===== src/rtl/mem_stage_pkg.sv =====
// Shared types for the MIPS MEM stage: register/HI-LO write bundles, memory op codes,
// FSM state constants and big-endian byte-enable patterns.
package mem_stage_pkg;

   localparam int unsigned DATA_W     = 32;
   localparam int unsigned REG_ADDR_W = 5;

   typedef logic reset_status_t;
   localparam reset_status_t RST_ENABLE = 1'b0;

   typedef struct packed {
      logic                  we;
      logic [REG_ADDR_W-1:0] waddr;
      logic [DATA_W-1:0]     wdata;
   } reg_t;

   typedef struct packed {
      logic              we;
      logic [DATA_W-1:0] hi;
      logic [DATA_W-1:0] lo;
   } hilo_t;

   typedef enum logic [3:0] {
      MEM_NONE = 4'd0,
      MEM_LB   = 4'd1,
      MEM_LBU  = 4'd2,
      MEM_LH   = 4'd3,
      MEM_LHU  = 4'd4,
      MEM_LW   = 4'd5,
      MEM_SB   = 4'd6,
      MEM_SH   = 4'd7,
      MEM_SW   = 4'd8
   } mem_op_t;

   typedef logic [1:0] mem_state_t;
   localparam mem_state_t IDLE = 2'd0;
   localparam mem_state_t WAIT = 2'd1;
   localparam mem_state_t DONE = 2'd2;

   // Lane 0 (MSB) is the lowest byte address: patterns are shifted right by the offset
   localparam logic [3:0] BE_BYTE = 4'b1000;
   localparam logic [3:0] BE_HALF = 4'b1100;
   localparam logic [3:0] BE_WORD = 4'b1111;

   function automatic logic op_is_load(input mem_op_t op);
      return (op inside {MEM_LB, MEM_LBU, MEM_LH, MEM_LHU, MEM_LW});
   endfunction

   function automatic logic op_is_store(input mem_op_t op);
      return (op inside {MEM_SB, MEM_SH, MEM_SW});
   endfunction

endpackage


===== src/rtl/mem_lane_align.sv =====
// Combinational big-endian lane logic: byte enables, store replication, load extract/extend.
// MEM_ALIGN_CHECK_EN enables misalignment detection for halfword/word accesses.
module mem_lane_align
   import mem_stage_pkg::*;
(
   input  mem_op_t     i_op,
   input  logic [1:0]  i_addr_lo,
   input  logic [31:0] i_sdata,
   input  logic [31:0] i_rdata,
   output logic [3:0]  o_be,
   output logic [31:0] o_wdata,
   output logic [31:0] o_ldata,
   output logic        o_is_load,
   output logic        o_is_store,
   output logic        o_misalign
);

   logic [7:0]  w_byte;
   logic [15:0] w_half;

   assign o_is_load  = op_is_load(i_op);
   assign o_is_store = op_is_store(i_op);

   // Lane selection from the read word; halfwords look at addr[1] only
   always_comb begin
      w_byte = i_rdata[31:24];
      case (i_addr_lo)
         2'd0:    w_byte = i_rdata[31:24];
         2'd1:    w_byte = i_rdata[23:16];
         2'd2:    w_byte = i_rdata[15:8];
         default: w_byte = i_rdata[7:0];
      endcase
      w_half = i_addr_lo[1] ? i_rdata[15:0] : i_rdata[31:16];
   end

   always_comb begin
      o_be    = 4'b0000;
      o_wdata = 32'h0;
      o_ldata = 32'h0;
      case (i_op)
         MEM_LB: begin
            o_be    = BE_BYTE >> i_addr_lo;
            o_ldata = {{24{w_byte[7]}}, w_byte};
         end
         MEM_LBU: begin
            o_be    = BE_BYTE >> i_addr_lo;
            o_ldata = {24'h0, w_byte};
         end
         MEM_LH: begin
            o_be    = BE_HALF >> {i_addr_lo[1], 1'b0};
            o_ldata = {{16{w_half[15]}}, w_half};
         end
         MEM_LHU: begin
            o_be    = BE_HALF >> {i_addr_lo[1], 1'b0};
            o_ldata = {16'h0, w_half};
         end
         MEM_LW: begin
            o_be    = BE_WORD;
            o_ldata = i_rdata;
         end
         MEM_SB: begin
            o_be    = BE_BYTE >> i_addr_lo;
            o_wdata = {4{i_sdata[7:0]}};
         end
         MEM_SH: begin
            o_be    = BE_HALF >> {i_addr_lo[1], 1'b0};
            o_wdata = {2{i_sdata[15:0]}};
         end
         MEM_SW: begin
            o_be    = BE_WORD;
            o_wdata = i_sdata;
         end
         default: ;
      endcase
   end

`ifdef MEM_ALIGN_CHECK_EN
   always_comb begin
      o_misalign = 1'b0;
      case (i_op)
         MEM_LH, MEM_LHU, MEM_SH: o_misalign = i_addr_lo[0];
         MEM_LW, MEM_SW:          o_misalign = |i_addr_lo;
         default:                 o_misalign = 1'b0;
      endcase
   end
`else
   assign o_misalign = 1'b0;
`endif

endmodule


===== src/rtl/mem_stage.sv =====
// MIPS MEM stage: passes ALU results through and runs a stalling data-bus handshake for loads/stores.
// MEM_ALIGN_CHECK_EN turns misaligned halfword/word accesses into adel/ades instead of bus cycles.
module mem_stage
   import mem_stage_pkg::*;
#(
   parameter int unsigned ADDR_WIDTH     = 32,
   parameter int unsigned TIMEOUT_CYCLES = 0
)(
   input  logic                  clk,
   input  reset_status_t         rst,
   input  reg_t                  mem_wreg_i,
   input  hilo_t                 mem_hilo_i,
   input  mem_op_t               mem_op_i,
   input  logic [ADDR_WIDTH-1:0] mem_addr_i,
   input  logic [31:0]           mem_sdata_i,
   output reg_t                  mem_wreg_o,
   output hilo_t                 mem_hilo_o,
   output logic                  stall_req_o,
   output logic                  adel_o,
   output logic                  ades_o,
   output logic                  bus_err_o,
   output logic                  dbus_req_o,
   output logic                  dbus_we_o,
   output logic [ADDR_WIDTH-1:0] dbus_addr_o,
   output logic [3:0]            dbus_be_o,
   output logic [31:0]           dbus_wdata_o,
   input  logic                  dbus_ack_i,
   input  logic [31:0]           dbus_rdata_i
);

   localparam int unsigned CNT_W = (TIMEOUT_CYCLES > 0) ? $clog2(TIMEOUT_CYCLES + 1) : 1;

   mem_state_t       r_state;
   mem_state_t       w_state_nxt;
   logic [31:0]      r_rdata;
   logic [CNT_W-1:0] r_cnt;
   logic [CNT_W-1:0] w_cnt_nxt;
   logic             r_err;
   logic             w_err_nxt;
   logic             w_latch;
   logic             w_drive;
   logic             w_timeout;

   logic [3:0]       w_be;
   logic [31:0]      w_st_data;
   logic [31:0]      w_ld_data;
   logic             w_is_load;
   logic             w_is_store;
   logic             w_misalign;

   mem_lane_align u_lane (
      .i_op       (mem_op_i),
      .i_addr_lo  (mem_addr_i[1:0]),
      .i_sdata    (mem_sdata_i),
      .i_rdata    (r_rdata),
      .o_be       (w_be),
      .o_wdata    (w_st_data),
      .o_ldata    (w_ld_data),
      .o_is_load  (w_is_load),
      .o_is_store (w_is_store),
      .o_misalign (w_misalign)
   );

   // Counter holds WAIT cycles already spent; this cycle is the last one allowed
   assign w_timeout = (TIMEOUT_CYCLES != 0) &&
                      (CNT_W'(r_cnt + CNT_W'(1)) == CNT_W'(TIMEOUT_CYCLES));

   always_ff @(posedge clk) begin
      if (rst == RST_ENABLE) begin
         r_state <= IDLE;
         r_rdata <= 32'h0;
         r_cnt   <= '0;
         r_err   <= 1'b0;
      end else begin
         r_state <= w_state_nxt;
         r_cnt   <= w_cnt_nxt;
         r_err   <= w_err_nxt;
         if (w_latch) begin
            r_rdata <= dbus_rdata_i;
         end
      end
   end

   always_comb begin
      w_state_nxt  = r_state;
      w_cnt_nxt    = '0;
      w_err_nxt    = 1'b0;
      w_latch      = 1'b0;
      w_drive      = 1'b0;
      mem_wreg_o   = '0;
      mem_hilo_o   = '0;
      stall_req_o  = 1'b0;
      adel_o       = 1'b0;
      ades_o       = 1'b0;
      bus_err_o    = 1'b0;
      dbus_req_o   = 1'b0;
      dbus_we_o    = 1'b0;
      dbus_addr_o  = '0;
      dbus_be_o    = 4'b0000;
      dbus_wdata_o = 32'h0;

      if (rst != RST_ENABLE) begin
         mem_hilo_o = mem_hilo_i;
         mem_wreg_o = mem_wreg_i;
         case (r_state)
            IDLE: begin
               if (mem_op_i != MEM_NONE) begin
                  mem_wreg_o.we = 1'b0;
                  if (w_misalign) begin
                     adel_o = w_is_load;
                     ades_o = w_is_store;
                  end else begin
                     w_drive = 1'b1;
                     if (dbus_ack_i) begin
                        w_latch     = 1'b1;
                        w_state_nxt = DONE;
                     end else begin
                        w_state_nxt = WAIT;
                     end
                  end
               end
            end
            WAIT: begin
               mem_wreg_o.we = 1'b0;
               w_drive       = 1'b1;
               if (dbus_ack_i) begin
                  w_latch     = 1'b1;
                  w_state_nxt = DONE;
               end else if (w_timeout) begin
                  w_err_nxt   = 1'b1;
                  w_state_nxt = DONE;
               end else begin
                  w_cnt_nxt = CNT_W'(r_cnt + CNT_W'(1));
               end
            end
            DONE: begin
               w_state_nxt = IDLE;
               bus_err_o   = r_err;
               if (r_err || w_is_store) begin
                  mem_wreg_o.we = 1'b0;
               end else if (w_is_load) begin
                  mem_wreg_o.wdata = w_ld_data;
               end
            end
            default: w_state_nxt = IDLE;
         endcase

         // Bus fields follow the EX/MEM inputs, which the stall keeps frozen
         if (w_drive) begin
            stall_req_o  = 1'b1;
            dbus_req_o   = 1'b1;
            dbus_we_o    = w_is_store;
            dbus_addr_o  = {mem_addr_i[ADDR_WIDTH-1:2], 2'b00};
            dbus_be_o    = w_be;
            dbus_wdata_o = w_st_data;
         end
      end
   end

endmodule


===== config.mk =====
export PLATFORM = ihp-sg13g2
export DESIGN_NAME = mem_stage
export DESIGN_NICKNAME = d
export VERILOG_FILES = /design/src/rtl/mem_stage_pkg.sv /design/src/rtl/mem_lane_align.sv /design/src/rtl/mem_stage.sv
export SDC_FILE = /design/constraint.sdc
export NUM_CORES = 1
export LEC_CHECK = 0
export BUFFER_PORTS_ARGS = -buffer_cell sg13g2_buf_1
export CAP_MARGIN = 10
export CORE_MARGIN = 18
export CORE_UTILIZATION = 40
export DETAILED_ROUTE_END_ITERATION = 10
export GPL_TIMING_DRIVEN = 1
export PLACE_DENSITY = 0.79
export SKIP_LAST_GASP = 1
export SYNTH_ARGS = -nofsm -noshare
export SYNTH_HDL_FRONTEND = slang
export SYNTH_SLANG_ARGS = --single-unit

===== constraint.sdc =====
create_clock -name clk -period 1.52 [get_ports clk]
set_input_delay 0 -clock clk [delete_from_list [all_inputs] [get_ports clk]]
set_output_delay 0 -clock clk [all_outputs]
set_load 0.01 [all_outputs]

After elaboration in Yosys (flattened, before gate mapping)

Cells that the tools add are included.

Output and inout bits: 177
Logic and storage cells: 61
Register bits after elaboration: 34
Bits of input ports: 206

Reductions and logical operators: 9
Muxes and demuxes: 34
Equal/unequal tests: 14
Shifts and indexed selects: 2

Operator list:

| cell                  | count |
|---|---|
| $mux W32              | 7 |
| $pmux W32 S5          | 1 |
| $pmux W32 S3          | 1 |
| $mux W65              | 1 |
| $mux W38              | 1 |
| $pmux W8 S3           | 1 |
| $eq A4 B3 Y1 const B  | 4 |
| $mux W16              | 1 |
| $pmux W4 S3           | 1 |
| $mux W1               | 11 |
| $eq A4 B2 Y1 const B  | 2 |
| $mux W4               | 2 |
| $shr A4 B2 Y4 const A | 2 |
| $mux W2               | 3 |
| $reduce_or A3 Y1      | 2 |
| $reduce_bool A5 Y1    | 1 |
| $eq A2 B1 Y1 const B  | 2 |
| $eq A2 B2 Y1 const B  | 2 |
| $eq A4 B1 Y1 const B  | 1 |
| $eq A4 B4 Y1 const B  | 1 |
| $logic_not A2 Y1      | 2 |
| $ne A2 B2 Y1 const B  | 2 |
| $pmux W1 S2           | 2 |
| $pmux W2 S2           | 1 |
| 5 further kinds       | 5 |

Depth between registers and ports, before layout

Gate-level depths: netlist (run 1).

Word-level depth: 7
Gate-level depth with buffers: 9
Mapped depth without buffers: 6

Modules after synthesis

Synthesis (run 1) repeated with hierarchy kept, for this count alone.

Cells, all modules: 608
Area, all modules: 7741.4 sq um

Modules (own cells, without submodules):

| module         | area an instance (sq um) | seq. area each (sq um) | cells an instance | times used |
|---|---|---|---|---|
| mem_stage      | 5564.7                   | 1665.6                 | 391               | 1 |
| mem_lane_align | 2176.6                   | 0.0                    | 217               | 1 |

Worst setup path after synthesis (run 1)

Ideal clock, no wire load.

Path type: reg2reg
From: reg r_state[0]
To: reg r_rdata[17]
Library setup time: 0.122 ns
Required time: 1.398 ns
Cell stages (with the launch flop): 9
Arrival time: 0.850 ns
Period minus slack after synthesis: 0.972 ns
Path slack: 0.548 ns
Path buffers: 2
Cell sequence: dfrbpq_1 > nor3_2 > a21oi_2 > nand2_2 > inv_4 > nand2_1 > buf_4 > buf_8 > mux2_1

Word-level cells in the longest chain between the ends: 3
Elaborated cells between the ends (all ways): 4
Classes of those cells: eq/ne: 1; mux: 2; reduce/logical: 1

Ends and longest elaborated chain:

| item                                             | line             | text |
|---|---|---|
| start, declared                                  | mem_stage.sv:33  | `mem_state_t r_state;` |
| start signal, assigned                           | mem_stage.sv:75  | `r_state <= w_state_nxt;` |
| $eq A2 B1 Y1 or $logic_not A2 Y1 (tied branches) | mem_stage.sv:105 | `case (r_state)` |
| $pmux W1 S2 *                                    | mem_stage.sv:105 |  |
| $mux W1 *                                        | mem_stage.sv:102 | `if (rst != RST_ENABLE) begin` |
| end signal, assigned                             | mem_stage.sv:79  | `r_rdata <= dbus_rdata_i;` |
| end, declared                                    | mem_stage.sv:35  | `logic [31:0] r_rdata;` |

Mark *: on every way between the ends. The rest lies on a longest branch, timed or not.
A chain may end at the register's enable or synchronous reset.

==> flow_summary.ini, run 1 <==
[logic_synthesis]
synth_most_common_cell = and2_1
synthTopCellsByCount = and2_1 (137), o21ai_1 (48), mux2_1 (46)
synth-simple-area-share_pct = 32.0
synth_xor_area_share_pct = 0.203
synthFlopType = dfrbpq_1
synth.area.mux_share_pct = 12.7
synth_top_area_share_pct = 23.2
synth_largest_area_cell = dfrbpq_1
synth-seq-area-share_pct = 23.2
synth_area_leaders = dfrbpq_1 (23%), and2_1 (17%), mux2_1 (12%)
yosys_warnings = 1
ys_types = 38
syn-cell-area_sq_um = 7170
synth_comb_area_leader = simple AND/OR/NAND/NOR gates
synth-seq-cells = 34
avgSynthCellArea_sq_um = 13.0
synthCells = 552
synth_compound_area_share_pct = 18.6

[drt]
vias = 5399
drt_pass1_iterations = 5
finalWirelength_um = 26700
drt_iter0_markers = 312
drc = 0
ant_nets = 0
wl_per_cell_um = 26.2
via_per_inst = 5.30

[sta]
clock_skew_ns = 0.00805
hold_ws_ns = 0.109
post-route-period-util_pct = 90.0
setup_tns_ns = 0
timing.fmax_mhz = 731
tightest_slew_ns = 0.306
fin_ws_ns = 0.152
fin_crit_ns = 1.37
rsz0062_at_grt = false
fanout_violations = 0
hold_viol = 0
slew_violations = 0
setup_viol = 0
max-slew-margin-rel_pct = 87.8

[worst_setup_path]
crit_top_cell = buf_1
crit_type = reg2out
crit_arrival_ns = 1.37
cp-start-kind = flop
required_ns = 1.52
crit_path_cell_trace = nor2b_2 > nand4_1 > and2_1 > buf_1 > nand2_1 > o21ai_1 > buf_1
critPathCaptureType = primary output
worstPathMaxFanout = 8
slowest_delay_ns = 0.21
crit_slowest_cell = dfrbpq_1

[cts]
clock-root-buffer = buf_4
clk_latency_ns = 0.23
clockBufferDepth = 2
cts_tree = built
htree_levels = 3
cts_made_buffers = 9
cts_sinks = 34
clkTransAtPathRegs_ns = 0.04

[global_routing]
metal4_usage_pct = 0.317
grt_max_degree = 9
grt_use_metal3_pct = 18.9
grt_pass1_wl_um = 38700
grt_most_used_layer = Metal2
global_route.usage.total_pct = 11.9
overflow = 0
grt_pass1_vias = 5300
antenna_found_initial = 0
gr-usage-metal2_pct = 29.8

[status]
status = finished clean

[floorplanning]
floorplan.initialDensity_pct = 40.6
num_tap_cells = 0
die-height_um = 170
core_sq_um = 17700
rows = 35
design.die.area_sq_um = 28900
io_pins = 383
die_x_um = 170

[final_layout]
stdcell_area_sq_um = 10600
syn2layout_area_growth_pct = 47.2
nets = 1221
final.fill_count = 1031
drive_gt1_share_pct = 3.04
num_antenna_cells = 0

[placement]
placed_area_sq_um = 9840
hpwl_um = 23100
dpl_worst_slack_ns = 0.206
globalplace.congestion = 0.643
port_buffers = 377

[min_path]
hp-class = in2reg

[power_and_ir_drop]
ir_worst_vdd_mv = 4.57
powerDensity_nw_per_um2 = 246
p_leak_nw = 494

[job]
maxCapViolCount = 0
==> critical path: cells and delay by family, from the launching register on <==
kind	cells	cell delay [ns]
AO/OA/AOI/OAI	1	0.07
flip-flops	1	0.21
buffers and inverters	2	0.31
AND/OR/NAND/NOR	4	0.58
==> cells in the final DEF, fill, tap and decap left out, types with 4 or more instances in the layout <==
cell type / n
mux2_1: 46
o21ai_1: 48
tiehi: 34
nand4_1: 7
a221oi_1: 14
dlygate4sd3_1: 33
and2_1: 137
nor4_1: 6
dfrbpq_1: 34
inv_1: 21
buf_2: 5
nor3_1: 4
nor2b_1: 6
a22oi_1: 28
nand2_1: 31
buf_4: 9
nor2_1: 44
a21o_1: 7
buf_1: 440
a21oi_1: 30
tielo: 5
==> power breakdown <==
| part | switching, mW | internal, mW | total, mW |
|---|---|---|---|
| sequential | 0.0311 | 1.29 | 1.32 |
| clock | 0.214 | 0.228 | 0.442 |
| combinational | 0.430 | 0.398 | 0.828 |
==> worst paths after layout <==
| kind | cells after the start | to | startpoint | slack (ns) |
|---|---|---|---|---|
| hold / removal | 3 | r_state[0]$_SDFFE_PN0P_ | rst | 0.11 |
| hold reg to reg | 3 | r_rdata[3]$_SDFFE_PN0P_ | r_rdata[3]$_SDFFE_PN0P_ | 0.38 |
| setup reg to reg | 7 | r_rdata[30]$_SDFFE_PN0P_ | r_state[0]$_SDFFE_PN0P_ | 0.21 |
| setup / recovery | 7 | mem_wreg_o[24] | r_state[1]$_SDFFE_PN0P_ | 0.15 |
==> metal layers <==
metal | wire length [um] | up-vias
Metal1 | - | 2793
Metal2 | 13400 | 2416
Metal3 | 12100 | 184
Metal4 | 1120 | 6
Metal5 | 52 | -
==> layout make-up <==
| class | count | area (sq um) | area share, % |
|---|---|---|---|
| Inverter | 18 | 107 | 1.01 |
| Multi-Input combinational cell | 435 | 4550 | 43.2 |
| Clock inverter | 6 | 32.7 | 0.310 |
| Tie cell | 39 | 283 | 2.68 |
| Timing Repair Buffer | 478 | 3780 | 35.8 |
| Clock buffer | 9 | 131 | 1.24 |
| Sequential cell | 34 | 1670 | 15.8 |
==> stage by stage <==
stage / std cells / total power, mW / util [%]
floorplan: 589 / 1.81 / -
global placement: 970 / 2.09 / 55.7
detailed placement: 970 / 2.10 / 55.7
CTS: 1018 / 2.59 / 59.7
global route: 1019 / 2.73 / 59.8
finish: 1019 / 2.59 / 59.8
==> cells by family (layout without fill, tap and decap cells) <==
logic type / Yosys count / in the layout
other cells: 2 / 39
buf+inv: 81 / 511
simple gates: 257 / 257
xor+xnor: 1 / 1
compound gates: 129 / 129
flops: 34 / 34
mux: 48 / 48
==> registers in the layout, indices dropped and copies added (netlist names) <==
| signal | flops |
|---|---|
| r_state | 2 |
| r_rdata | 32 |
==> repair_timing <==
action / in CTS / in global routing
endpoints found under the hold margin: 33 / 0
hold buffers: 33 / 0
setup buffers: 0 / 1
setup endpoints to repair: 0 / 35
gates resized for setup: 0 / 3
Note: power is estimated with default switching activity, not from simulation.
==> run 2, diff against run 1 <==
--- a/config.mk
+++ b/config.mk
@@ -11,8 +11,9 @@
 export CORE_UTILIZATION = 40
 export DETAILED_ROUTE_END_ITERATION = 10
 export GPL_TIMING_DRIVEN = 1
-export PLACE_DENSITY = 0.79
+export PLACE_DENSITY = 0.77
 export SKIP_LAST_GASP = 1
 export SYNTH_ARGS = -nofsm -noshare
 export SYNTH_HDL_FRONTEND = slang
+export SYNTH_HIERARCHICAL = 1
 export SYNTH_SLANG_ARGS = --single-unit
==> run 2 against run 1 <==
Power is 7.8% higher. Clock skew is 0.0053 ns lower. Die area is 6.3% higher. Setup slack worse by 0.026 ns. Routed wire length is 4.5% higher. Cell area is 5.8% higher. Via count is 1.8% higher. Critical path depth is 1 higher. Global-route usage is 0.17 points lower. Sequential share of layout area is 0.86 points lower. Utilization is 0.64 points lower. Clock power is 59% higher.
==> flow_summary.ini, run 2 <==
[worst_setup_path]
reg2reg_depth = 4
rr_startpoint = r_state[0]$_SDFFE_PN0P_
cp-start-kind = flop
required_ns = 1.52
worstPathMaxFanout = 8
crit_type = reg2out
crit_arrival_ns = 1.39
r2r_slack_ns = 0.47
critPathCaptureType = primary output
r2r_end = r_rdata[13]$_SDFFE_PN0P_

[floorplanning]
die_x_um = 175
num_tap_cells = 0
design.die.area_sq_um = 30700
io_pins = 383
floorplan.initialDensity_pct = 41.0
core_sq_um = 18900
rows = 36
die-height_um = 175

[sta]
post-route-period-util_pct = 91.7
hold_viol = 0
max-slew-margin-rel_pct = 85.2
fanout_violations = 0
clock_skew_ns = 0.00274
slew_violations = 0
tightest_slew_ns = 0.371
timing.fmax_mhz = 717
setup_tns_ns = 0
setup_viol = 0
fin_crit_ns = 1.39

[placement]
globalplace.congestion = 0.690
hpwl_um = 25000
port_buffers = 377
numPlacedInstances = 1044

[status]
status = finished clean

[power_and_ir_drop]
p_total_mw = 2.79
power.share.clock_pct = 25.2
seqPwrFrac_pct = 46.7
sw_frac_of_total_pct = 24.0
p_leak_nw = 540
ir_worst_vdd_mv = 3.10
powerDensity_nw_per_um2 = 250
combPwrFrac_pct = 28.2
p_sw_mw = 0.671
internal-power_mw = 2.12

[logic_synthesis]
synth_most_common_cell = and2_1
synth_area_leaders = and2_1 (29%), dfrbpq_1 (22%), mux2_1 (17%)
synthTopCellsByCount = and2_1 (246), mux2_1 (74), dfrbpq_1 (34)
synth_top_area_share_pct = 28.8
synth-seq-cells = 34
syn-cell-area_sq_um = 7740
yosys_warnings = 4
synthFlopType = dfrbpq_1
synth_largest_area_cell = and2_1
avgSynthCellArea_sq_um = 12.7
synth-seq-area-share_pct = 21.5
ys_types = 30
synthCells = 608

[global_routing]
global_route.usage.total_pct = 11.8
grt_pass1_wl_um = 40400
overflow = 0
grt_max_degree = 9
grt_pass1_vias = 5211
antenna_found_initial = 0

[final_layout]
drive_gt1_share_pct = 3.00
ff_latch_area_sq_um = 1670
num_antenna_cells = 0
final.fill_count = 1103
final_cell_mix = buf_1 (452), and2_1 (246), mux2_1 (74), dfrbpq_1 (34), tiehi (34)
reg_top3 = r_rdata (32), r_state (2)
multi_input_area_sq_um = 5390
top_register = r_rdata
layout_commonest_cell = buf_1
stdcell_count = 1065
nets = 1267
syn2layout_area_growth_pct = 44.2
largest_reg_flops = 32

[drt]
drt_pass1_iterations = 5
ant_nets = 0
vias = 5494
drt_iter0_markers = 407
wl_per_cell_um = 26.2
via_per_inst = 5.16
drc = 0
finalWirelength_um = 27900

[min_path]
whs_path_depth = 3
worstHoldStart = dbus_rdata_i[16]
min_to = r_rdata[16]$_SDFFE_PN0P_
hp-class = in2reg

[cts]
clockBufferDepth = 2
clk_latency_ns = 0.17
cts_tree = built
clock-root-buffer = buf_8
clkTransAtPathRegs_ns = 0.03
htree_levels = 3
cts_sinks = 34
cts_made_buffers = 9

[job]
maxCapViolCount = 0
[run 2: changes by cell type in the layout (fill, tap and decap cells not counted), sizes merged, moves of 26 or more]
cell / change
and2: +109
o21ai: -37
nor2: -30
dlygate4sd3: -32
mux2: +30
a21o: +26
[run 2: worst max-delay path by stage]
stage / from / end / slack, ns / cells past startpoint
final: r_rdata[31]$_SDFFE_PN0P_ / mem_wreg_o[30] / 0.13 / 8
after global routing: mem_op_i[3] / mem_wreg_o[27] / -0.003 / 12
after CTS: mem_op_i[2] / mem_wreg_o[27] / 0.08 / 12
after detailed placement: mem_op_i[2] / mem_wreg_o[27] / 0.09 / 12
after global placement: mem_op_i[2] / mem_wreg_o[1] / 0.15 / 12
after floorplan: mem_op_i[2] / mem_wreg_o[10] / 0.17 / 11
[run 2: power by group through the flow]
stage               logic [mW]  clock network (mW)  registers (mW)
detailed placement       0.777                   0            1.31
global route             0.864               0.749            1.31
global placement         0.768                   0            1.31
CTS                      0.782               0.711            1.30
floorplan                0.470                   0            1.30
finish                   0.788               0.703            1.30
[run 2: cell type report]
cell class	count	share of cell area (%)
clock buffers	9	1.90
clock inverters	6	0.293
inverters	16	0.829
multi-input cells	498	48.3
flip-flops and latches	34	14.9
tie cells	38	2.47
repair buffers	464	31.3
[run 2: through the flow]
step	hold WS (ns)	worst slack (ns)	instance area (sq um)	utilization [%]
6_report	0.0807	0.126	11200	59.1
4_1_cts	0.0721	0.0771	11100	58.8
3_3_place_gp	0.137	0.149	10800	57.4
3_5_place_dp	0.141	0.0918	10800	57.4
5_1_grt	0.0718	-0.00276	11200	59.1
2_1_floorplan	0.0587	0.172	8000	-
[run 2: what timing repair did]
item / CTS / global route
hold buffers: 1 / 0
endpoints found under the hold margin: 1 / 0
setup endpoints to repair: 0 / 19
gates resized for setup: 0 / 8
setup buffers: 0 / 5
[run 2: routing by layer]
metal | global-route usage [%] | up-vias | wire (um) | share of wire, %
Metal3 | 18.6 | 176 | 12800 | 46
Metal1 | - | 2869 | - | -
Metal2 | 29.9 | 2449 | 14000 | 50
Metal4 | 0 | 0 | 1110 | 4.0
Metal5 | 0 | - | 0 | 0
[run 2: cell families after synthesis]
group / share of synthesized area (%)
AO/OA/AOI/OAI: 12.0
XOR/XNOR: 0.188
buffers and inverters: 8.67
flip-flops: 21.5
multiplexers: 17.9
other: 0.281
AND/OR/NAND/NOR: 39.5
[run 2: worst max-delay path: stages (launching register included)]
cell and delay (ns):
dfrbpq_1 0.21, mux2_1 0.15, a22oi_1 0.12, a21oi_2 0.15
buf_1 0.17, a21o_1 0.14, mux2_1 0.12, and2_1 0.08
buf_1 0.08
==> run 3, diff against run 2 <==
==> constraint.sdc (replaced) <==
create_clock -name clk -period 1.52 [get_ports clk]
set_input_delay 0.228 -clock clk [delete_from_list [all_inputs] [get_ports clk]]
set_output_delay 0.228 -clock clk [all_outputs]
set_load 0.01 [all_outputs]
==> run 3 against run 2 <==
The flow now finishes with violations (setup timing). Sequential share of layout area is 1.1 points lower. Die area stayed put. Worst hold slack better by 0.12 ns. Fmax is 15% lower. Via count is 4.6% higher. Cell count is 3.7% higher. Critical path type is now in2out. Critical endpoint is now mem_wreg_o[7]. Largest cell class unchanged.
==> flow_summary.ini, run 3 (synthesis results as in run 2) <==
[status]
status = finished with violations
violations = setup timing

[final_layout]
stdcell_count = 1104
top_register = r_rdata
largest_reg_flops = 32
nets = 1306
reg_top3 = r_rdata (32), r_state (2)
final_cell_mix = buf_1 (418), and2_1 (246), mux2_1 (74), buf_2 (51), tiehi (34)
num_antenna_cells = 0
drive_gt1_share_pct = 10.6
layout_commonest_cell = buf_1
syn2layout_area_growth_pct = 56.0

[worst_setup_path]
crit_top_cell = buf_1
worstSetupStartpoint = mem_op_i[1]
crit_family = buffers and inverters
r2r_slack_ns = 0.44
crit_type = in2out
critPathCaptureType = primary output
critPathBufInv = 9
crit_path_cell_trace = buf_16 > xnor2_1 > nor2b_2 > buf_1 > buf_1 > buf_1 > buf_1 > buf_1 > buf_1 > buf_1 > nand2_2 > nand3_1 > mux2_1 > and2_1 > buf_2
crit_slowest_cell = xnor2_1
slowest_delay_ns = 0.13
cp-start-kind = input pin
rr_startpoint = r_state[0]$_SDFFE_PN0P_
crit_arrival_ns = 1.41
required_ns = 1.29
worstPathMaxFanout = 6

[drt]
finalWirelength_um = 30400
vias = 5748
wl_metal2_um = 15000
ant_nets = 0
dr_wl_metal4_um = 1270
via_per_inst = 5.21
wl_per_cell_um = 27.5
drt_pass1_iterations = 4
wl_metal3_um = 14000
drc = 0
drt_iter0_markers = 462

[min_path]
hp-class = in2reg
worstHoldStart = dbus_ack_i

[sta]
slew_violations = 0
clock_skew_ns = 0.00203
setup_viol = 34
fin_ws_ns = -0.119
fin_crit_ns = 1.64
timing.fmax_mhz = 610
fanout_violations = 0
rsz0062_at_grt = true
hold_viol = 0
max-slew-margin-rel_pct = 91.3
tightest_slew_ns = 0.219
setup_tns_ns = -2.56
post-route-period-util_pct = 108

[global_routing]
overflow = 0
antenna_found_initial = 0
global_route.usage.total_pct = 12.5
grt_pass1_wl_um = 42400
grt_pass1_vias = 5394
grt_max_degree = 9

[cts]
clockBufferDepth = 2
cts_sinks = 34
cts_made_buffers = 9
cts_tree = built
clock-root-buffer = buf_8
clkTransAtPathRegs_ns = 0.02
htree_levels = 3
clk_latency_ns = 0.17

[floorplanning]
design.die.area_sq_um = 30700
core_sq_um = 18900
die_x_um = 175
die-height_um = 175
rows = 36
num_tap_cells = 0
io_pins = 383
floorplan.initialDensity_pct = 41.0

[power_and_ir_drop]
p_leak_nw = 511
powerDensity_nw_per_um2 = 241
ir_worst_vdd_mv = 4.89

[placement]
numPlacedInstances = 1077
dpl_worst_slack_ns = -0.302
port_buffers = 377
hpwl_um = 26100
globalplace.congestion = 0.689

[job]
maxCapViolCount = 0
[run 3: power breakdown]
group	internal (mW)	switching, mW
logic	0.479	0.417
clock network	0.446	0.262
registers	1.28	0.0312
total	2.20	0.710
[run 3: path summary, 6_finish.rpt]
kind / endpoint / depth (start not counted)
worst max-delay path: mem_wreg_o[7] / 15
worst min register to register: r_rdata[17]$_SDFFE_PN0P_ / 2
worst max register to register: r_rdata[4]$_SDFFE_PN0P_ / 6
worst min-delay path: r_state[0]$_SDFFE_PN0P_ / 2
[run 3: what timing repair did]
action                                  CTS  global route
setup buffers                            11             3
pin swaps                                 8            10
cloned                                    0             0
endpoints found under the setup margin  100            94
gates resized for setup                  62            31
hold buffers                              0             0
endpoints found under the hold margin     0             0
[run 3: per-layer routing]
metal   vias to the layer above  share of wire [%]  track usage (%)
Metal2                     2579                 49             30.6
Metal5                        -               0.46            0.172
Metal4                        8                4.2            0.517
Metal3                      211                 46             19.8
Metal1                     2950                  -                -
[run 3: layout make-up]
| type | instances | area [sq um] |
|---|---|---|
| clock buffers | 9 | 212 |
| clock inverters | 6 | 32.7 |
| fillers | 1025 | 6800 |
| inverters | 16 | 122 |
| multi-input cells | 498 | 5410 |
| flip-flops and latches | 34 | 1670 |
| tie cells | 38 | 276 |
| repair buffers | 503 | 4360 |
[run 3: stage by stage]
| stage | hold WS [ns] | cell area (sq um) | util, % | power [mW] |
|---|---|---|---|---|
| finish | 0.198 | 12100 | 64.0 | 2.91 |
| global route | 0.184 | 12100 | 64.0 | 3.04 |
| CTS | 0.192 | 11900 | 62.8 | 2.88 |
| detailed placement | 0.368 | 11300 | 59.7 | 2.14 |
| global placement | 0.364 | 11200 | 59.6 | 2.12 |
| floorplan | 0.287 | 8060 | - | 1.78 |
